==> src/rtl/lfsr_keystream_xor_if.sv <==
// Valid/ready word stream carrying plaintext into, and ciphertext out of, lfsr_keystream_xor.
// The master drives data/valid; the slave drives ready.
interface lfsr_keystream_xor_if #(
   parameter int DATA_W = 8
);
   logic [DATA_W-1:0] data;
   logic              valid;
   logic              ready;

   modport master (output data, output valid, input ready);
   modport slave  (input data, input valid, output ready);
endinterface

==> src/rtl/lfsr_keystream_xor.sv <==
// Seeds an external 26-bit LFSR, skips a warm-up, packs its output bit into key words and XORs
// them onto a valid/ready stream. Defining LFSR_KSX_WORD_CNT_EN adds the word_cnt output port.
module lfsr_keystream_xor #(
   parameter int DATA_W     = 8,
   parameter int FIFO_DEPTH = 4,
   parameter int WARMUP     = 64
) (
   input  logic                clk,
   input  logic                rst_n,
   input  logic                start,
   input  logic [25:0]         seed,
   output logic                lfsr_load,
   output logic [1:26]         lfsr_din,
   input  logic [1:26]         lfsr_q,
   lfsr_keystream_xor_if.slave  s,
   lfsr_keystream_xor_if.master m,
   output logic                running,
   output logic                overflow
`ifdef LFSR_KSX_WORD_CNT_EN
   ,
   output logic [15:0]         word_cnt
`endif
);
   localparam int WARM_CW = (WARMUP > 0) ? $clog2(WARMUP + 1) : 1;
   localparam logic [WARM_CW-1:0] WARM_LAST = (WARMUP > 0) ? WARM_CW'(WARMUP - 1) : '0;
   localparam int BIT_CW = $clog2(DATA_W);
   localparam logic [BIT_CW-1:0] BIT_LAST = BIT_CW'(DATA_W - 1);
   localparam int AW = $clog2(FIFO_DEPTH);

   typedef enum logic [1:0] {IDLE, LOAD, WARM, RUN} state_t;

   state_t              state;
   logic [WARM_CW-1:0]  warm_cnt;
   logic [DATA_W-2:0]   col_q;
   logic [BIT_CW-1:0]   bit_cnt;
   logic [DATA_W-1:0]   fifo_mem [FIFO_DEPTH];
   logic [AW:0]         wr_ptr;
   logic [AW:0]         rd_ptr;
   logic [DATA_W-1:0]   key_word;
   logic [DATA_W-1:0]   head;
   logic                fifo_empty;
   logic                fifo_full;
   logic                word_done;
   logic                pop;
   logic                push;
   logic                unused_lfsr_bits;

   // Only the tail bit of the LFSR is keystream; the rest of the state is deliberately ignored.
   assign unused_lfsr_bits = ^lfsr_q[1:25];

   // The collector holds the previous DATA_W-1 samples, oldest at bit 0, so the completed word
   // puts the first sampled bit in the LSB.
   assign key_word   = {lfsr_q[26], col_q};
   assign head       = fifo_mem[rd_ptr[AW-1:0]];
   assign fifo_empty = (wr_ptr == rd_ptr);
   assign fifo_full  = (wr_ptr[AW] != rd_ptr[AW]) && (wr_ptr[AW-1:0] == rd_ptr[AW-1:0]);
   assign word_done  = running && (bit_cnt == BIT_LAST);
   assign s.ready    = running && !fifo_empty && (!m.valid || m.ready);
   assign pop        = s.valid && s.ready;
   assign push       = word_done && (!fifo_full || pop);

   // NOTE: all state below uses non-blocking assignments so every register samples pre-edge values.
   always_ff @(posedge clk) begin
      if (!rst_n) begin
         state     <= IDLE;
         warm_cnt  <= '0;
         lfsr_load <= 1'b0;
         lfsr_din  <= '0;
         running   <= 1'b0;
      end else if (start) begin
         state     <= LOAD;
         warm_cnt  <= '0;
         lfsr_load <= 1'b1;
         lfsr_din  <= (seed == 26'd0) ? 26'd1 : seed;
         running   <= 1'b0;
      end else begin
         case (state)
            LOAD: begin
               lfsr_load <= 1'b0;
               warm_cnt  <= '0;
               if (WARMUP == 0) begin
                  state   <= RUN;
                  running <= 1'b1;
               end else begin
                  state <= WARM;
               end
            end
            WARM: begin
               if (warm_cnt == WARM_LAST) begin
                  state   <= RUN;
                  running <= 1'b1;
               end else begin
                  warm_cnt <= warm_cnt + 1'b1;
               end
            end
            default: ;
         endcase
      end
   end

   always_ff @(posedge clk) begin
      if (!rst_n || start) begin
         col_q    <= '0;
         bit_cnt  <= '0;
         wr_ptr   <= '0;
         rd_ptr   <= '0;
         overflow <= 1'b0;
         m.valid  <= 1'b0;
         m.data   <= '0;
      end else begin
         if (running) begin
            col_q   <= key_word[DATA_W-1:1];
            bit_cnt <= word_done ? '0 : bit_cnt + 1'b1;
         end
         if (push) wr_ptr <= wr_ptr + 1'b1;
         // The LFSR cannot stall, so a completed word with nowhere to go is lost.
         if (word_done && !push) overflow <= 1'b1;
         if (pop) begin
            rd_ptr  <= rd_ptr + 1'b1;
            m.valid <= 1'b1;
            m.data  <= s.data ^ head;
         end else if (m.ready) begin
            m.valid <= 1'b0;
         end
      end
   end

   // NOTE: the key storage has no reset; the pointers alone decide which entries are valid.
   always_ff @(posedge clk) begin
      if (push) fifo_mem[wr_ptr[AW-1:0]] <= key_word;
   end

`ifdef LFSR_KSX_WORD_CNT_EN
   always_ff @(posedge clk) begin
      if (!rst_n || start) word_cnt <= '0;
      else if (m.valid && m.ready) word_cnt <= word_cnt + 16'd1;
   end
`endif

endmodule

==> src/flat_wrapper.sv <==
// flat-port wrapper written by rule: the top's interface ports become plain ports
module lfsr_keystream_xor_flat 
#(
   parameter int DATA_W     = 8,
   parameter int FIFO_DEPTH = 4,
   parameter int WARMUP     = 64
)
  (clk, rst_n, start, seed, lfsr_load, lfsr_din, lfsr_q, running, overflow, s_data, s_valid, s_ready, m_data, m_valid, m_ready);
  lfsr_keystream_xor_if #(.DATA_W(DATA_W)) s_i ();
  lfsr_keystream_xor_if #(.DATA_W(DATA_W)) m_i ();
  input  logic clk;
  input  logic rst_n;
  input  logic start;
  input  logic [25:0] seed;
  output logic lfsr_load;
  output logic [1:26] lfsr_din;
  input  logic [1:26] lfsr_q;
  output logic running;
  output logic overflow;
  input wire logic [$bits(s_i.data)-1:0] s_data;
  input wire logic [$bits(s_i.valid)-1:0] s_valid;
  output wire logic [$bits(s_i.ready)-1:0] s_ready;
  output wire logic [$bits(m_i.data)-1:0] m_data;
  output wire logic [$bits(m_i.valid)-1:0] m_valid;
  input wire logic [$bits(m_i.ready)-1:0] m_ready;
  assign s_i.data = s_data;
  assign s_i.valid = s_valid;
  assign s_ready = s_i.ready;
  assign m_data = m_i.data;
  assign m_valid = m_i.valid;
  assign m_i.ready = m_ready;
  lfsr_keystream_xor #(.DATA_W(DATA_W), .FIFO_DEPTH(FIFO_DEPTH), .WARMUP(WARMUP)) u_core (.clk(clk), .rst_n(rst_n), .start(start), .seed(seed), .lfsr_load(lfsr_load), .lfsr_din(lfsr_din), .lfsr_q(lfsr_q), .s(s_i), .m(m_i), .running(running), .overflow(overflow));
endmodule
==> config.mk <==
export PLATFORM = asap7
export DESIGN_NAME = lfsr_keystream_xor_flat
export DESIGN_NICKNAME = d
export VERILOG_FILES = /design/src/rtl/lfsr_keystream_xor_if.sv /design/src/rtl/lfsr_keystream_xor.sv /design/src/flat_wrapper.sv
export SDC_FILE = /design/constraint.sdc
export NUM_CORES = 1
export LEC_CHECK = 0
export BUFFER_PORTS_ARGS = -buffer_cell BUFx3_ASAP7_75t_R
export CAP_MARGIN = 20
export CORE_MARGIN = 2.5
export CORE_UTILIZATION = 30
export CORNER = TC
export CTS_CLUSTER_DIAMETER = 10
export DETAILED_ROUTE_END_ITERATION = 10
export PLACE_DENSITY = 0.51
export SETUP_SLACK_MARGIN = 30.0
export SLEW_MARGIN = 25
export SYNTH_ARGS = -nofsm -noshare
export SYNTH_HDL_FRONTEND = slang
export SYNTH_SLANG_ARGS = --single-unit
==> constraint.sdc <==
# times in ps, capacitances in fF
create_clock -name clk -period 350 [get_ports clk]
set_input_delay 70 -clock clk [delete_from_list [all_inputs] [get_ports clk]]
set_output_delay 70 -clock clk [all_outputs]
set_load 1 [all_outputs]
==> out/results.ini <==
[run_status]
status=finished clean

[logic_synthesis]
synth.avg_cell_area_um2=0.1318
synth_top_area_cell=DFFHQNx1
ys_warn_count=1
synth_nets=556
yosys.cell_types.count=29
ys_ff_latch=97
synthCells=491
ys_async_sr_fraction_pct=0
ys_seq_area_share_pct=43.69
synth_top_area_share_pct=43.69
synth.cell_area_um2=64.74
synthTopCellsByArea=DFFHQNx1, NAND2x1, OA211x2
synth_ff_type=DFFHQNx1

[detailed_routing]
drt_iter0_drc=98
routed_wl_um=1322
dr.pass1.iters=4
route.layer.m2.wl_um=582
route.m3.wl_um=509
drc_errors=0
post_drt_wl_per_cell_um=1.944
final_antenna_net_count=0
num_vias=4200
via_per_inst=6.176
wl_m4_um=192

[sta]
relSlewSlack_pct=68.16
drv_slew=0
worstMarginPinSlew_ps=101.9
rsz0062_at_grt=yes
tns_ps=0
hold_viol=0
fin_crit_ps=323.2
whs_ps=27.06
skew_ps=4.734
max_freq_mhz=3094
period_share_pct=92.34
setup_viol=0

[setup_path]
cp_top_family=flip-flops
arrival_ps=253
cp_slowest_cell=DFFHQNx2
worstPathRequired_ps=280
path_max_fanout=3
worstSetupEndpointType=output pin
criticalPathCategory=flip-flop to output pin
startpoint_type=flip-flop
path_buf_inv=1
crit_chain=XOR2x2 > OR3x1 > OA211x2 > BUFx3
slowest_delay_ps=66

[clocking]
cts_num_sinks=97
htreeDepth=3
cts_buffer_depth=2
ctsHoldBuffers=0
numCtsBuffers=9
clk_latency_ps=67
path_clk_slew_ps=29
cts_root_buf=BUFx4
cts_tree=done

[final_layout]
syn2layout_area_growth_pct=15.56
fillerInstances=988
drive_gt1_share_pct=41.64
nNetsFinal=634
final_common_cell=DFFHQNx1
n_antenna_cell=0
layout_common_cells=DFFHQNx1, BUFx3, NAND2x1

[global_route]
grt_overflow=0
grt_pass1_wl_um=2090
grt_pass1_vias=4049
gr-usage-all-layers_pct=4.193
grt_max_degree=51

[placement]
port_buffers=78
dp_hpwl_um=970.6
gp_congestion=0.5270

[floorplanning]
rows=53
fp.dieW_um=19.69
start_util_pct=30.91
die_y_um=19.69
coreArea_um2=209.4
ioPinCount=104
die-area_um2=387.7

[power]
p_per_area_nw_per_um2=7817
p_leak_uw=0.07259
ir_drop_uv=2493

[min_path]
min_path_type=input pin to flip-flop

[job]
maxCapViolations=0

==> flip-flops by register name (all words and copies together), names as in the netlist, named ones only <==
| signal | flops |
|---|---|
| u_core.lfsr_din | 26 |
| u_core.bit_cnt | 3 |
| u_core.m.valid | 1 |
| u_core.state | 2 |
| u_core.warm_cnt | 7 |
| u_core.wr_ptr | 3 |
| u_core.running | 1 |
| u_core.fifo_mem | 32 |
| u_core.m.data | 8 |
| u_core.rd_ptr | 3 |
| u_core.col_q | 7 |
| u_core.overflow | 1 |
| u_core.lfsr_load | 1 |
==> path summary, 6_finish.rpt <==
path,cells after the start,slack [ps],startpoint,end
worst min-delay path,2,27,lfsr_q[26],u_core.fifo_mem[0][7]
worst max-delay path,4,27,u_core.wr_ptr[1],s_ready
worst min register to register,1,53,u_core.overflow,u_core.overflow
worst max register to register,6,58,u_core.running,u_core.fifo_mem[3][2]
==> layer usage <==
layer	vias to the layer above	GRT usage (%)	share of wire (%)
M4	29	3.693	15
M7	-	0	0
M5	0	1.174	2.8
M3	160	6.567	39
M1	1774	-	-
M6	0	0	0
M2	2237	9.446	44
==> what timing repair did <==
| action | in CTS | in global routing |
|---|---|---|
| pin swaps | 2 | 0 |
| setup buffers | 6 | 0 |
| resized for setup | 1 | 0 |
| endpoints found under the setup margin | 1 | 1 |
==> layout make-up <==
cell class,count,area (um^2),area share (%)
Multi-Input combinational cell,290,29.98,40.07
Sequential cell,97,28.30,37.83
Timing Repair Buffer,94,8.281,11.07
Inverter,77,3.397,4.541
Tap cell,106,3.091,4.132
Clock buffer,13,1.516,2.027
Clock inverter,3,0.2479,0.3313
==> stage by stage <==
step           instance area, um^2  utilization, %  instances  power, uW  worst slack, ps
6_report                     74.81           35.72        680      584.8            26.83
5_1_grt                      74.81           35.72        680      602.7            14.57
4_1_cts                      74.81           35.72        680      590.2            23.53
3_5_place_dp                 72.51           34.62        658      404.4            50.47
3_3_place_gp                 72.51           34.62        658      404.2            52.39
2_1_floorplan                64.74               -        491      378.9            60.43
==> cell usage after synthesis (5+ instances only) <==
cell and number:
AOI211x1 8, INVx1 76, OR2x2 6, NAND2x1 84, AND2x2 12, AND3x1 11, OA21x2 44, OA211x2 45
OR4x1 7, OR3x1 8, BUFx6f 5, DFFHQNx1 97, AO21x1 27, BUFx2 18, XOR2x2 13
==> cells by family (layout without fill, tap and decap cells) <==
logic type	after synthesis	after routing	synth area share, %
AND/OR/NAND/NOR	141	141	19.73
flip-flops	97	97	43.69
XOR/XNOR	17	17	4.212
buffers and inverters	104	187	10.00
AO/OA/AOI/OAI	132	132	22.36
==> report_power, final <==
part	internal [uW]	switching, uW
Clock	82.5	113
Combinational	30.5	21.9
Sequential	332	5.12
Total	445	140
Power figures use the tool's default switching activity.
